<file path="src/rtl/ddr_line_read_controller.sv">
// Fetches one display line per request from the DDR frame buffer and streams the
// returned beats into the display line FIFO, tracking line address and line count.
module ddr_line_read_controller #(
  parameter int g_DDR_AXI_DWIDTH = 512,
  parameter int g_PIXEL_DWIDTH   = 32
) (
  input  logic                        sys_clk_i,
  input  logic                        rstn_i,
  input  logic [15:0]                 c_LINE_GAP,
  input  logic                        frame_start_i,
  input  logic                        line_req_i,
  input  logic [15:0]                 horiz_resolution_i,
  input  logic [37:0]                 frame_ddr_addr_i,
  input  logic                        read_ackn_i,
  input  logic                        read_done_i,
  input  logic                        rdata_valid_i,
  input  logic [g_DDR_AXI_DWIDTH-1:0] rdata_i,
  output logic                        read_req_o,
  output logic [37:0]                 read_start_addr_o,
  output logic [7:0]                  read_length_o,
  output logic                        fifo_we_o,
  output logic [g_DDR_AXI_DWIDTH-1:0] fifo_wdata_o,
  output logic                        busy_o,
  output logic [15:0]                 line_count_o,
  output logic                        missed_req_o,
  output logic                        overflow_err_o
);

  localparam int c_PPB   = g_DDR_AXI_DWIDTH / g_PIXEL_DWIDTH;
  localparam int c_SHIFT = $clog2(c_PPB);

  typedef enum logic [1:0] {
    S_IDLE    = 2'd0,
    S_REQ     = 2'd1,
    S_READING = 2'd2,
    S_BAD     = 2'd3
  } state_t;

  state_t      r_state;
  logic        r_fs_dly1, r_fs_dly2, r_lr_dly1, r_lr_dly2;
  logic [37:0] r_line_addr;
  logic [15:0] r_beats_max;
  logic [15:0] r_beat_cnt;
  logic        r_pend_frame;
  logic [7:0]  r_len;

  logic        w_frame_edge;
  logic        w_line_edge;
  logic [15:0] w_beats;
  logic        w_beat_ok;

  assign w_frame_edge      = r_fs_dly1 & ~r_fs_dly2;
  assign w_line_edge       = r_lr_dly1 & ~r_lr_dly2;
  assign w_beats           = horiz_resolution_i >> c_SHIFT;
  assign w_beat_ok         = (r_beat_cnt < r_beats_max);
  assign read_start_addr_o = r_line_addr;
  assign read_length_o     = r_len;
  assign busy_o            = (r_state != S_IDLE);

  always_ff @(posedge sys_clk_i or negedge rstn_i) begin
    if (!rstn_i) begin
      r_state        <= S_IDLE;
      r_fs_dly1      <= 1'b0;
      r_fs_dly2      <= 1'b0;
      r_lr_dly1      <= 1'b0;
      r_lr_dly2      <= 1'b0;
      r_line_addr    <= '0;
      r_beats_max    <= '0;
      r_beat_cnt     <= '0;
      r_pend_frame   <= 1'b0;
      r_len          <= '0;
      read_req_o     <= 1'b0;
      fifo_we_o      <= 1'b0;
      fifo_wdata_o   <= '0;
      line_count_o   <= '0;
      missed_req_o   <= 1'b0;
      overflow_err_o <= 1'b0;
    end else begin
      r_fs_dly1    <= frame_start_i;
      r_fs_dly2    <= r_fs_dly1;
      r_lr_dly1    <= line_req_i;
      r_lr_dly2    <= r_lr_dly1;
      missed_req_o <= 1'b0;
      fifo_we_o    <= 1'b0;

      // Requests arriving mid-line are reported and dropped, never queued
      if (r_state != S_IDLE) begin
        if (w_line_edge)  missed_req_o <= 1'b1;
        if (w_frame_edge) r_pend_frame <= 1'b1;
      end

      case (r_state)
        S_IDLE: begin
          read_req_o <= 1'b0;
          r_beat_cnt <= '0;
          // Frame start lands first so a coincident line request reads from the new base
          if (w_frame_edge) begin
            r_line_addr    <= frame_ddr_addr_i;
            line_count_o   <= '0;
            overflow_err_o <= 1'b0;
          end
          if (w_line_edge) begin
            r_beats_max <= w_beats;
            r_len       <= w_beats[7:0] - 8'd1;
            if (w_beats != 16'd0) r_state <= S_REQ;
          end
        end
        S_REQ: begin
          if (read_ackn_i) begin
            read_req_o <= 1'b0;
            r_state    <= S_READING;
          end else begin
            read_req_o <= 1'b1;
          end
        end
        S_READING: begin
          if (rdata_valid_i) begin
            if (w_beat_ok) begin
              fifo_we_o    <= 1'b1;
              fifo_wdata_o <= rdata_i;
              r_beat_cnt   <= r_beat_cnt + 16'd1;
            end else begin
              overflow_err_o <= 1'b1;
            end
          end
          // A deferred frame start replaces the normal address step at end of line
          if (read_done_i) begin
            r_state <= S_IDLE;
            if (r_pend_frame || w_frame_edge) begin
              r_line_addr    <= frame_ddr_addr_i;
              line_count_o   <= '0;
              overflow_err_o <= 1'b0;
              r_pend_frame   <= 1'b0;
            end else begin
              r_line_addr  <= r_line_addr + {22'd0, c_LINE_GAP};
              line_count_o <= line_count_o + 16'd1;
            end
          end
        end
        default: begin
          read_req_o <= 1'b0;
          r_state    <= S_IDLE;
        end
      endcase
    end
  end

endmodule

</file>
<file path="config.mk">
export PLATFORM = asap7
export DESIGN_NAME = ddr_line_read_controller
export DESIGN_NICKNAME = d
export VERILOG_FILES = /design/src/rtl/ddr_line_read_controller.sv
export SDC_FILE = /design/constraint.sdc
export NUM_CORES = 1
export LEC_CHECK = 0
export ABC_AREA = 1
export BUFFER_PORTS_ARGS = -buffer_cell BUFx2_ASAP7_75t_R
export CAP_MARGIN = 15
export CELL_PAD_IN_SITES_DETAIL_PLACEMENT = 0
export CELL_PAD_IN_SITES_GLOBAL_PLACEMENT = 2
export CORE_AREA = 0.8 0.8 39.4 39.6
export CORNER = BC
export CTS_CLUSTER_DIAMETER = 50
export DETAILED_ROUTE_END_ITERATION = 7
export DIE_AREA = 0 0 40.2 40.4
export GPL_ROUTABILITY_DRIVEN = 1
export MAX_ROUTING_LAYER = M5
export PLACE_DENSITY = 0.9
export SYNTH_ARGS = -nofsm -noshare
export SYNTH_HDL_FRONTEND = slang
export SYNTH_SLANG_ARGS = --single-unit
</file>
<file path="constraint.sdc">
# times in ps, capacitances in fF
create_clock -name sys_clk_i -period 510 [get_ports sys_clk_i]
set_clock_uncertainty 5 [all_clocks]
set_input_delay 127.5 -clock sys_clk_i [delete_from_list [all_inputs] [get_ports sys_clk_i]]
set_output_delay 127.5 -clock sys_clk_i [all_outputs]
set_load 1 [all_outputs]
</file>
After elaboration in Yosys (flattened, before gate mapping)
Index checks and enable logic that the tools add are counted.
{"block": "word_totals", "reg_bits": 613, "output_inout_bits": 579, "inputBits": 589}
{"block": "classes", "n_addsub": 4, "eq_ne": 9, "n_lt_le_gt_ge": 1, "n_reduce_logical": 11, "mux": 34, "n_bitwise": 4}
{"op": "$mux W38", "count": 3}
{"op": "$mux W16", "count": 5}
{"op": "$pmux W38 S2", "count": 1}
{"op": "$pmux W16 S2", "count": 2}
{"op": "$add A38 B16 Y38", "count": 1}
{"op": "$add A16 B1 Y16 const B", "count": 2}
{"op": "$lt A16 B12 Y1", "count": 1}
{"op": "$mux W1", "count": 16}
{"op": "$reduce_bool A16 Y1", "count": 1}
{"op": "$ne A2 B2 Y1 const B", "count": 7}
{"op": "$reduce_and A3 Y1", "count": 3}
{"op": "$mux W2", "count": 4}
{"op": "$sub A8 B1 Y8 const B", "count": 1}
{"op": "$pmux W2 S3", "count": 1}
{"op": "$pmux W1 S2", "count": 2}
{"op": "$reduce_and A2 Y1", "count": 2}
{"op": "$reduce_and A4 Y1", "count": 1}
{"op": "$reduce_bool A2 Y1", "count": 2}
{"op": "$and A1 B1 Y1", "count": 2}
{"op": "$eq A2 B1 Y1 const B", "count": 1}
{"op": "$eq A2 B2 Y1 const B", "count": 1}
{"op": "$logic_not A2 Y1", "count": 1}
{"op": "$not A1 Y1", "count": 2}
{"op": "$logic_or A1 B1 Y1", "count": 1}

Logic depth before layout (Yosys ltp)
Gate-level depths: netlist of the first run.
{"block": "logic_depth", "ltp_word": 7, "mapped_depth": 14, "mapped_depth_nobuf": 12}

Least setup slack after synthesis of the first run
OpenSTA, ideal clock, no wires.
{"block": "synth_path", "path_type": "input -> register", "from": "in c_LINE_GAP[0]", "to": "reg r_line_addr[17] (netlist: read_start_addr_o[17])", "path_slack_ps": 188.4, "setup_time_ps": 15.5, "path_stages": 12, "arrival_time_ps": 301.1, "path_buffers": 0, "required_ps": 489.5, "cell_sequence": "INVx1 NOR2x1 FAx1 NOR2x1 OAI21x1 OAI21x1 NAND2x1 NAND2x1 NAND2x1 INVx1 OA21x2 OAI21x1"}
{"block": "synth_via", "elab_chain_len": 4}
{"item": "from (decl)", "line": "9", "source": "input logic [15:0] c_LINE_GAP,"}
{"item": "$add A38 B16 Y38", "line": "135", "source": "r_line_addr <= r_line_addr + {22'd0, c_LINE_GAP};"}
{"item": "$mux W38", "line": "129", "source": "if (r_pend_frame || w_frame_edge) begin"}
{"item": "$mux W38", "line": "127", "source": "if (read_done_i) begin"}
{"item": "$pmux W38 S2", "line": "92", "source": "case (r_state)"}
{"item": "to (signal assigned)", "line": "98", "source": "r_line_addr <= frame_ddr_addr_i;"}
{"item": "to (signal assigned)", "line": "130", "source": "r_line_addr <= frame_ddr_addr_i;"}
{"item": "to (signal assigned)", "line": "135"}
{"item": "to (decl)", "line": "41", "source": "logic [37:0] r_line_addr;"}
Every way passes these cells. The select of a mux whose other input is x is not followed.
A chain may end at the register's enable or synchronous reset.

Final worst setup path of the first run
{"block": "layout_path", "from": "reg r_beat_cnt[4]", "to": "reg fifo_wdata_o[107]"}
{"block": "layout_via", "elab_chain_len": 2}
{"item": "from (decl)", "line": "43", "source": "logic [15:0] r_beat_cnt;"}
{"item": "from (signal assigned)", "line": "121", "source": "r_beat_cnt <= r_beat_cnt + 16'd1;"}
{"item": "$lt A16 B12 Y1", "line": "55", "source": "assign w_beat_ok = (r_beat_cnt < r_beats_max);"}
{"item": "$reduce_and A3 Y1 (no line)"}
{"item": "to (signal assigned)", "line": "120", "source": "fifo_wdata_o <= rdata_i;"}
{"item": "to (decl)", "line": "22", "source": "output logic [g_DDR_AXI_DWIDTH-1:0] fifo_wdata_o,"}
Every way passes these cells.

==> results of run 1 <==
routing by layer:
layer | up-vias | part of all wire | track usage
M7 | - | 0 | -
M6 | 0 | 0 | -
M5 | 0 | 0.096 | 0.0520
M4 | 801 | 0.15 | 0.0639
M3 | 2320 | 0.42 | 0.177
M2 | 18400 | 0.33 | 0.202
M1 | 13000 | - | -
worst max-delay path by stage:
stage | from | slack (ps) | cells past startpoint | to
2_1_floorplan | c_LINE_GAP[0] | 188 | 12 | read_start_addr_o[17]
3_3_place_gp | read_done_i | 124 | 12 | line_count_o[13]
3_5_place_dp | read_done_i | 121 | 12 | line_count_o[13]
4_1_cts | r_beat_cnt[4] | 134 | 12 | fifo_wdata_o[504]
5_1_grt | r_beat_cnt[4] | 112 | 11 | fifo_wdata_o[293]
6_report | r_beat_cnt[4] | 130 | 11 | fifo_wdata_o[107]
synthesized netlist by cell type, types with 16 or more instances:
master,count,area (um^2)
XNOR2x2,21,3.37
NAND2x1,611,53.5
DFFASRHQNx1,613,232
NOR2x1,92,8.05
AO21x1,53,4.64
BUFx2,74,5.39
INVx1,1182,51.7
AO22x1,16,2.10
OAI21x1,567,66.1
AND2x2,26,2.27
AND3x1,44,3.85
AOI21x1,38,4.43
AOI22x1,19,2.77
XOR2x2,45,7.22
BUFx3,59,5.16
registers in the layout, indices dropped and copies added (netlist names):
name,flops
fifo_wdata_o,512
fifo_we_o,1
line_count_o,16
missed_req_o,1
overflow_err_o,1
r_beat_cnt,16
r_beats_max,12
r_fs_dly1,1
r_fs_dly2,1
r_lr_dly1,1
r_lr_dly2,1
r_pend_frame,1
r_state,2
read_length_o,8
read_req_o,1
read_start_addr_o,38
report_power, final:
part           switching [mW]  internal, mW
sequential              0.318          2.99
combinational            2.56          1.91
clock                   0.717         0.725
total                    3.60          5.63
through the flow:
step                total power, mW  hold slack, ps  instances  setup slack [ps]  instance area (um^2)
global route                   9.61            30.2       5653               112                   597
detailed placement             7.85            28.8       5583               121                   580
CTS                            9.30            28.3       5651               134                   596
finish                         9.23            28.3       5653               130                   597
global placement               7.83            29.0       5583               124                   580
floorplan                      6.26            27.3       4132               188                   487
final cells by class:
class / instances / area, um^2 / area share
Clock buffer: 49 / 12.7 / 0.0212
Tap cell: 358 / 10.4 / 0.0175
Multi-Input combinational cell: 1589 / 166 / 0.278
Clock inverter: 19 / 3.43 / 0.00574
Timing Repair Buffer: 1229 / 93.9 / 0.157
Tie cell: 613 / 26.8 / 0.0449
Sequential cell: 613 / 232 / 0.389
Inverter: 1183 / 51.8 / 0.0867
logic make-up after synthesis:
kind of cell | after synthesis
other | 1
buffers and inverters | 1317
and+or+nand+nor | 796
adders and majority gates | 6
DFF | 613
xor gates and xnor gates | 66
AOI/OAI and AO/OA | 721
==> results_dict.tcl, run 1 <==
set metrics [dict create \
    powerDensity_nw_per_um2 15500 \
    hold_end "r_lr_dly2" \
    synth_xor_area_frac 0.0230 \
    synthSimpleGateAreaFrac 0.153 \
    crit_required_ps 563 \
    dpl.hpwl_um 11400 \
    cts_buffers 37 \
    final_common_cell "INVx1" \
    portBuffers 1163 \
    setup.worst_path.class "flip-flop to flip-flop" \
    fp.dieH_um 40.4 \
    r2r-start "r_beat_cnt[4]" \
    final_cell_mix "INVx1 (1,182), BUFx2 (1,168), DFFASRHQNx1 (613), TIEHIx1 (613), NAND2x1 (610)" \
    grt_pass1_vias 31400 \
    hold_depth 1 \
    rrSetupSlack_ps 130 \
    holdCritStartpoint "r_lr_dly1" \
    irDropWorstVdd_mv 4.90 \
    start_util 0.309 \
    drv_cap 0 \
    drt_iter0_drc 681 \
    cts_root_buffer "BUFx8" \
    antenna_cells 0 \
    place.gp.congestion 0.667 \
    crit_slowest_cell "NAND2x2" \
    synthAdderAreaFrac 0.00187 \
    cts_tree "done" \
    critPathMaxStageDelay_ps 58 \
    setup_violations 0 \
    worstPathArrival_ps 434 \
    hold_path.class "flip-flop to flip-flop" \
    hold_viol 0 \
    htreeDepth 2 \
    cts.clk_slew.worst_paths_ps 15 \
    post-route-util 0.401 \
    cts-resized-gates 0 \
    wl_m4_um 2070 \
    synthCells 3520 \
    grt_pass1_wl_um 19500 \
    fin_nets 5856 \
    synth_compound_gate_area_share 0.182 \
    synthArstFlopShare 1.00 \
    end_kind "flip-flop" \
    ys_warn_count 1 \
    grt_max_degree 107 \
    ys.flop_type "DFFASRHQNx1" \
    critPathTopFamily "simple AND/OR/NAND/NOR gates" \
    cp_common_cell "OAI21x1" \
    fin_setup_tns_ps 0 \
    area.growth.synth_to_final_pct 29.7 \
    drive_gt1_frac 0.266 \
    min_period_ps 380 \
    num_rows 143 \
    synth_cell_types 34 \
    rsz0062_at_grt "no" \
    leakagePower_nw 265 \
    yosys_register_bits 613 \
    hold_buffers 0 \
    grt_usage 0.129 \
    synth_comb_area_leader "compound AO/OA/AOI/OAI gates" \
    reg2reg_to "fifo_wdata_o[107]" \
    die_area_um2 1620 \
    wl_m2_um 4530 \
    synth_area_per_cell_um2 0.131 \
    cts_buffer_depth 3 \
    worst_setup_path_start_kind "flip-flop" \
    avgViaCountPerCell 6.11 \
    rr_worst_depth 11 \
    fp.coreArea_um2 1490 \
    ioPinCount 1168 \
    crit_path_max_fanout 87 \
    nFillCells 7796 \
    cp_num_buf_inv 2 \
    postCtsSetupBuffers 0 \
    first_pass_iters 4 \
    globalRouteOverflowTotal 0 \
    cts_sinks 613 \
    clk_latency_ps 80 \
    fmax_mhz 2630 \
    syn_area_um2 461 \
    period_share 0.746 \
    final_antenna_net_count 0 \
    outcome "finished clean" \
    wl_per_cell_um 2.42 \
    synth_seq_area_share 0.505 \
    worst_pin_slew_ps 190 \
    wl_m3_um 5790 \
    vias 34500 \
    cp_cell_sequence "INVx1, AO22x1, NAND2x1, OAI21x1, AOI21x1, OAI21x1, NOR2x1, NAND2x2, BUFx24, NAND2x1, OAI21x1" \
    wl_um 13700 \
    drv_slew 0 \
    drc 0 \
    relSlewSlack 0.406 \
    die-width_um 40.2 \
]
(Power assumes the default switching activity.)
==> run 2, diff against run 1 <==
Settings changed: CORE_AREA 0.8 0.8 39.4 39.6 to unset, CORE_MARGIN set to 0.75, CORE_UTILIZATION set to 29, DIE_AREA 0 0 40.2 40.4 to unset, PLACE_DENSITY 0.9 to 0.89.
Clock period 510 ps to 320 ps, I/O delays scaled along.
==> run 2 against run 1 <==
Against the previous run:
- non-clock buffer count increased by 327
- total power up 61%
- sequential share of layout area down 1.6 points
- critical path depth rose by 3
- combinational power is 63% higher
- first-iteration DRC count is 20% lower
- die area increased by 5.3%
- via count rose by 4.2%
- worst setup slack worse by 120 ps
- largest cell class unchanged
- utilization is 0.72 points lower
- flip-flop and latch count unchanged
- critical path type unchanged
- cell count is 5.9% higher
==> results_dict.tcl, run 2 (synthesis gave the netlist of run 1 again) <==
set metrics [dict create \
    outcome "finished clean" \
    cts.clk_slew.worst_paths_ps 16 \
    cts_tree "done" \
    drv_cap 0 \
    critPathMaxStageDelay_ps 51 \
    grt_max_degree 69 \
    relSlewSlack 0.533 \
    final_common_cell "BUFx2" \
    grt_usage 0.125 \
    cp_common_cell "BUFx6f" \
    fp.coreArea_um2 1580 \
    dpl.hpwl_um 11500 \
    avgViaCountPerCell 6.01 \
    dp_slack_ps 11.6 \
    cts_root_buffer "BUFx8" \
    nFillCells 8147 \
    power_switching_mw 5.76 \
    critPathTopFamily "buffers and inverters" \
    portBuffers 1163 \
    setup_violations 0 \
    drive_gt1_frac 0.311 \
    end_kind "flip-flop" \
    hold_viol 0 \
    drt_iter0_drc 542 \
    place.gp.congestion 0.664 \
    worstPathArrival_ps 363 \
    regMostFlops "fifo_wdata_o" \
    clk_latency_ps 77 \
    leakagePower_nw 286 \
    worst_setup_path_start_kind "flip-flop" \
    cp_cell_sequence "INVx2, OR2x2, AND3x4, BUFx3, NAND3x1, OAI21x1, NOR2x1, NAND2x2, BUFx3, BUFx6f, BUFx6f, BUFx6f, NAND2x1, OAI21x1" \
    wl_um 13900 \
    grt_pass1_vias 33800 \
    antenna_cells 0 \
    clkPwrFrac 0.155 \
    drv_slew 0 \
    final_cell_mix "BUFx2 (1,432), INVx1 (1,182), DFFASRHQNx1 (613), TIEHIx1 (613), NAND2x1 (597)" \
    cp_num_buf_inv 6 \
    rsz0062_at_grt "yes" \
    p_int_mw 9.12 \
    cts_sinks 613 \
    fmax_mhz 3240 \
    fin_setup_tns_ps 0 \
    cts_buffers 36 \
    grt_pass1_wl_um 20300 \
    period_share 0.965 \
    crit_slowest_cell "DFFASRHQNx1" \
    fin_nets 6182 \
    irDropWorstVdd_mv 6.30 \
    crit_required_ps 374 \
    hold_path.class "input port to flip-flop" \
    die-width_um 41.3 \
    min_period_ps 309 \
    globalRouteOverflowTotal 0 \
    worst_pin_slew_ps 149 \
    setup_slack_ps 11.3 \
    vias 36000 \
    start_util 0.292 \
    pwr-share-comb 0.491 \
    cts_buffer_depth 3 \
    num_rows 147 \
    setup.worst_path.class "flip-flop to flip-flop" \
    wl_per_cell_um 2.33 \
    fp.dieH_um 41.3 \
    largest_reg_flops 512 \
    die_area_um2 1710 \
    switching_share 0.387 \
    first_pass_iters 5 \
    p_seq_frac 0.354 \
    htreeDepth 2 \
    area.growth.synth_to_final_pct 35.1 \
    ioPinCount 1168 \
    final_antenna_net_count 0 \
    powerDensity_nw_per_um2 23900 \
    crit_path_max_fanout 20 \
    drc 0 \
]
-- run 2: cell types whose count changed in the layout (fill, tap and decap cells not counted), moves of 2 or more --
cell          before   now
BUFx3             32    76
CKINVDCx5p33       3     0
NAND2x2            1    14
INVx3              7     9
NAND2x1          610   597
BUFx12             1     4
CKINVDCx12         2     0
BUFx2           1168  1432
BUFx6f            29    45
-- run 2: layout make-up --
cell class | count | area (um^2) | area share
clock buffers | 50 | 13.3 | 0.0214
clock inverters | 16 | 1.43 | 0.00230
inverters | 1183 | 51.8 | 0.0832
multi-input cells | 1589 | 167 | 0.268
flip-flops and latches | 613 | 232 | 0.374
well taps | 368 | 10.7 | 0.0172
tie cells | 613 | 26.8 | 0.0431
repair buffers | 1556 | 119 | 0.191
-- run 2: worst paths after layout --
kind	startpoint	end	slack [ps]	cells past startpoint
min in group asynchronous	rstn_i	fifo_wdata_o[46]	14	2
min	rdata_i[268]	fifo_wdata_o[268]	8	3
min reg2reg	r_lr_dly1	r_lr_dly2	29	1
max reg2reg	r_beat_cnt[10]	fifo_wdata_o[463]	11	14
max in group asynchronous	rstn_i	r_beat_cnt[14]	177	3
max	r_beat_cnt[10]	fifo_wdata_o[463]	11	14
-- run 2: worst reg2reg max path, delay by kind of cell (launching register included) --
kind                   cells  stage delay, ps
buffers and inverters      6             124
AOI/OAI and AO/OA          2              23
and+or+nand+nor            6              93
DFF                        1              51
-- run 2: metrics by stage --
stage          instance area [um^2]  std cells  hold slack, ps  total power, mW  utilization
2_1_floorplan                   487       4132            27.3             9.98            -
3_3_place_gp                    585       5639            28.0             12.5        0.370
3_5_place_dp                    585       5639            29.0             12.6        0.370
4_1_cts                         619       5972          0.0134             14.9        0.392
5_1_grt                         622       5988           0.523             15.5        0.394
6_report                        622       5988            8.44             14.9        0.394
-- run 2: timing repair --
item / 4_1_cts / 5_1_grt
resized for setup: 0 / 19
setup buffers: 0 / 15
hold buffers: 267 / 0
hold endpoints to repair: 269 / 0
endpoints found under the setup margin: 0 / 36
-- run 2: power groups by stage --
stage / Clock [mW] / Sequential [mW] / Combinational [mW]
global placement: 0 / 5.33 / 7.18
floorplan: 0 / 5.29 / 4.69
finish: 2.30 / 5.27 / 7.30
CTS: 2.35 / 5.28 / 7.33
detailed placement: 0 / 5.35 / 7.21
global route: 2.42 / 5.33 / 7.71
-- run 2: metal layers --
| metal | track usage | wire [um] | up-vias | share of wire |
|---|---|---|---|---|
| M3 | 0.183 | 6240 | 2378 | 0.45 |
| M7 | - | 0 | - | 0 |
| M5 | 0.0389 | 1040 | 0 | 0.074 |
| M6 | - | 0 | 0 | 0 |
| M2 | 0.202 | 4780 | 19200 | 0.34 |
| M1 | - | - | 13700 | - |
| M4 | 0.0525 | 1880 | 738 | 0.14 |
==> run 3, diff against run 2 <==
Settings changed: CORE_MARGIN 0.75 to 2.
==> run 3 against run 2 <==
Against the previous run:
- clock-buffer cell count grew 3
- via count grew 3.1%
- die area grew 12%
- clock power grew 3%
- sequential share of layout area shrank 0.54 points
- design area grew 1.5%
- cell count grew 2.3%
- wire length grew 13%
- non-clock buffer count grew 139
- worst hold slack lost 0.28 ps
- critical path type unchanged
==> results_dict.tcl, run 3 (synthesis gave the netlist of run 1 again) <==
set metrics [dict create \
    fp.dieH_um 43.8 \
    cts_sinks 613 \
    num_rows 146 \
    die-width_um 43.8 \
    routed.top_layer "M5" \
    critPathTopFamily "simple AND/OR/NAND/NOR gates" \
    cts_root_buffer "BUFx8" \
    dp_slack_ps 12.8 \
    cp_num_buf_inv 4 \
    cts.clk_slew.worst_paths_ps 14 \
    relSlewSlack 0.241 \
    start_util 0.294 \
    final_cell_mix "BUFx2 (1,593), INVx1 (1,182), DFFASRHQNx1 (613), TIEHIx1 (613), NAND2x1 (610)" \
    dpl_cell_area_um2 584 \
    setup.worst_path.class "flip-flop to flip-flop" \
    drt_iter0_drc 615 \
    hold_path.class "input port to flip-flop" \
    largest_reg_flops 512 \
    final_common_cell "BUFx2" \
    setup_violations 0 \
    place.gp.congestion 0.664 \
    whs_ps 8.16 \
    ioPinCount 1168 \
    cts_buffer_depth 3 \
    period_share 0.974 \
    avgViaCountPerCell 6.06 \
    powerDensity_nw_per_um2 23800 \
    min_period_ps 312 \
    setup_slack_ps 8.31 \
    grt_usage 0.124 \
    cts_tree "done" \
    fp.coreArea_um2 1570 \
    cts_buffers 38 \
    grt_pass1_wl_um 22100 \
    crit_slowest_cell "DFFASRHQNx1" \
    antenna_cells 0 \
    critPathMaxStageDelay_ps 51 \
    grt_max_degree 85 \
    rsz0062_at_grt "yes" \
    drc 0 \
    outcome "finished clean" \
    worst_setup_path_start_kind "flip-flop" \
    crit_path_max_fanout 27 \
    irDropWorstVdd_mv 6.48 \
    wl_um 15700 \
    wl_m4_um 2490 \
    area.growth.synth_to_final_pct 37.1 \
    drv_cap 0 \
    fin_area_um2 631 \
    hold_viol 0 \
    worst_pin_slew_ps 243 \
    fmax_mhz 3210 \
    drive_gt1_frac 0.326 \
    cp_common_cell "BUFx6f" \
    clk_latency_ps 80 \
    fin_nets 6323 \
    post-route-util 0.403 \
    htreeDepth 2 \
    fin_setup_tns_ps 0 \
    dpl.hpwl_um 13200 \
    final_antenna_net_count 0 \
    wl_per_cell_um 2.57 \
    regMostFlops "fifo_wdata_o" \
    cp_cell_sequence "INVx2, OR2x2, AND3x1, NAND2x1, AND3x1, OAI21x1, NOR2x1, NAND2x2, BUFx6f, BUFx6f, BUFx6f, NAND2x1, OAI21x1" \
    worstPathArrival_ps 373 \
    crit_required_ps 382 \
    die_area_um2 1920 \
    end_kind "flip-flop" \
    grt_pass1_vias 34800 \
    vias 37100 \
    portBuffers 1163 \
    leakagePower_nw 289 \
    wl_m3_um 6720 \
    first_pass_iters 4 \
    globalRouteOverflowTotal 0 \
    wl_m2_um 5090 \
    drv_slew 0 \
]
==> run 3: worst reg2reg max path, stage delays in order (launching register included) <==
cell and delay (ps):
DFFASRHQNx1 51, INVx2 12, OR2x2 18, AND3x1 15, NAND2x1 9, AND3x1 20, OAI21x1 16, NOR2x1 16
NAND2x2 10, BUFx6f 16, BUFx6f 37, BUFx6f 33, NAND2x1 29, OAI21x1 10
==> run 3: routing by layer <==
metal,track usage,vias up
M7,-,-
M6,-,0
M5,0.0469,0
M4,0.0643,762
M3,0.174,2435
M2,0.189,20000
M1,-,13900
==> run 3: timing repair <==
action                                 4_1_cts  5_1_grt
gates resized for setup                      0        4
endpoints found under the hold margin      444        0
setup buffers                                0        2
hold buffers                               427        0
setup endpoints to repair                    0       72
==> run 3: area by class of cell <==
| cell class | count | area [um^2] |
|---|---|---|
| sequential | 613 | 232 |
| clock inverter | 14 | 2.08 |
| timing repair buffer | 1695 | 128 |
| multi-input combinational | 1589 | 166 |
| inverter | 1183 | 51.8 |
| tie | 613 | 26.8 |
| tap | 366 | 10.7 |
| clock buffer | 53 | 13.7 |
| fill | 8130 | 935 |
==> run 3: power breakdown <==
group | internal [mW] | switching (mW)
sequential | 4.77 | 0.509
clock | 1.23 | 1.13
combinational | 3.16 | 4.23
==> run 3: per-stage QoR <==
step	instances	power, mW
2_1_floorplan	4132	9.98
3_3_place_gp	5630	12.6
3_5_place_dp	5630	12.7
4_1_cts	6124	15.2
5_1_grt	6126	15.7
6_report	6126	15.0
==> run 3: path summary, 6_finish.rpt <==
kind	from	cells past startpoint	endpoint	slack, ps
max	r_beat_cnt[10]	13	fifo_wdata_o[51]	8
min	rdata_i[29]	3	fifo_wdata_o[29]	8
max reg2reg	r_beat_cnt[10]	13	fifo_wdata_o[51]	8
min reg2reg	r_lr_dly1	1	r_lr_dly2	28
max in group asynchronous	rstn_i	3	fifo_wdata_o[434]	155
min in group asynchronous	rstn_i	2	fifo_wdata_o[268]	13
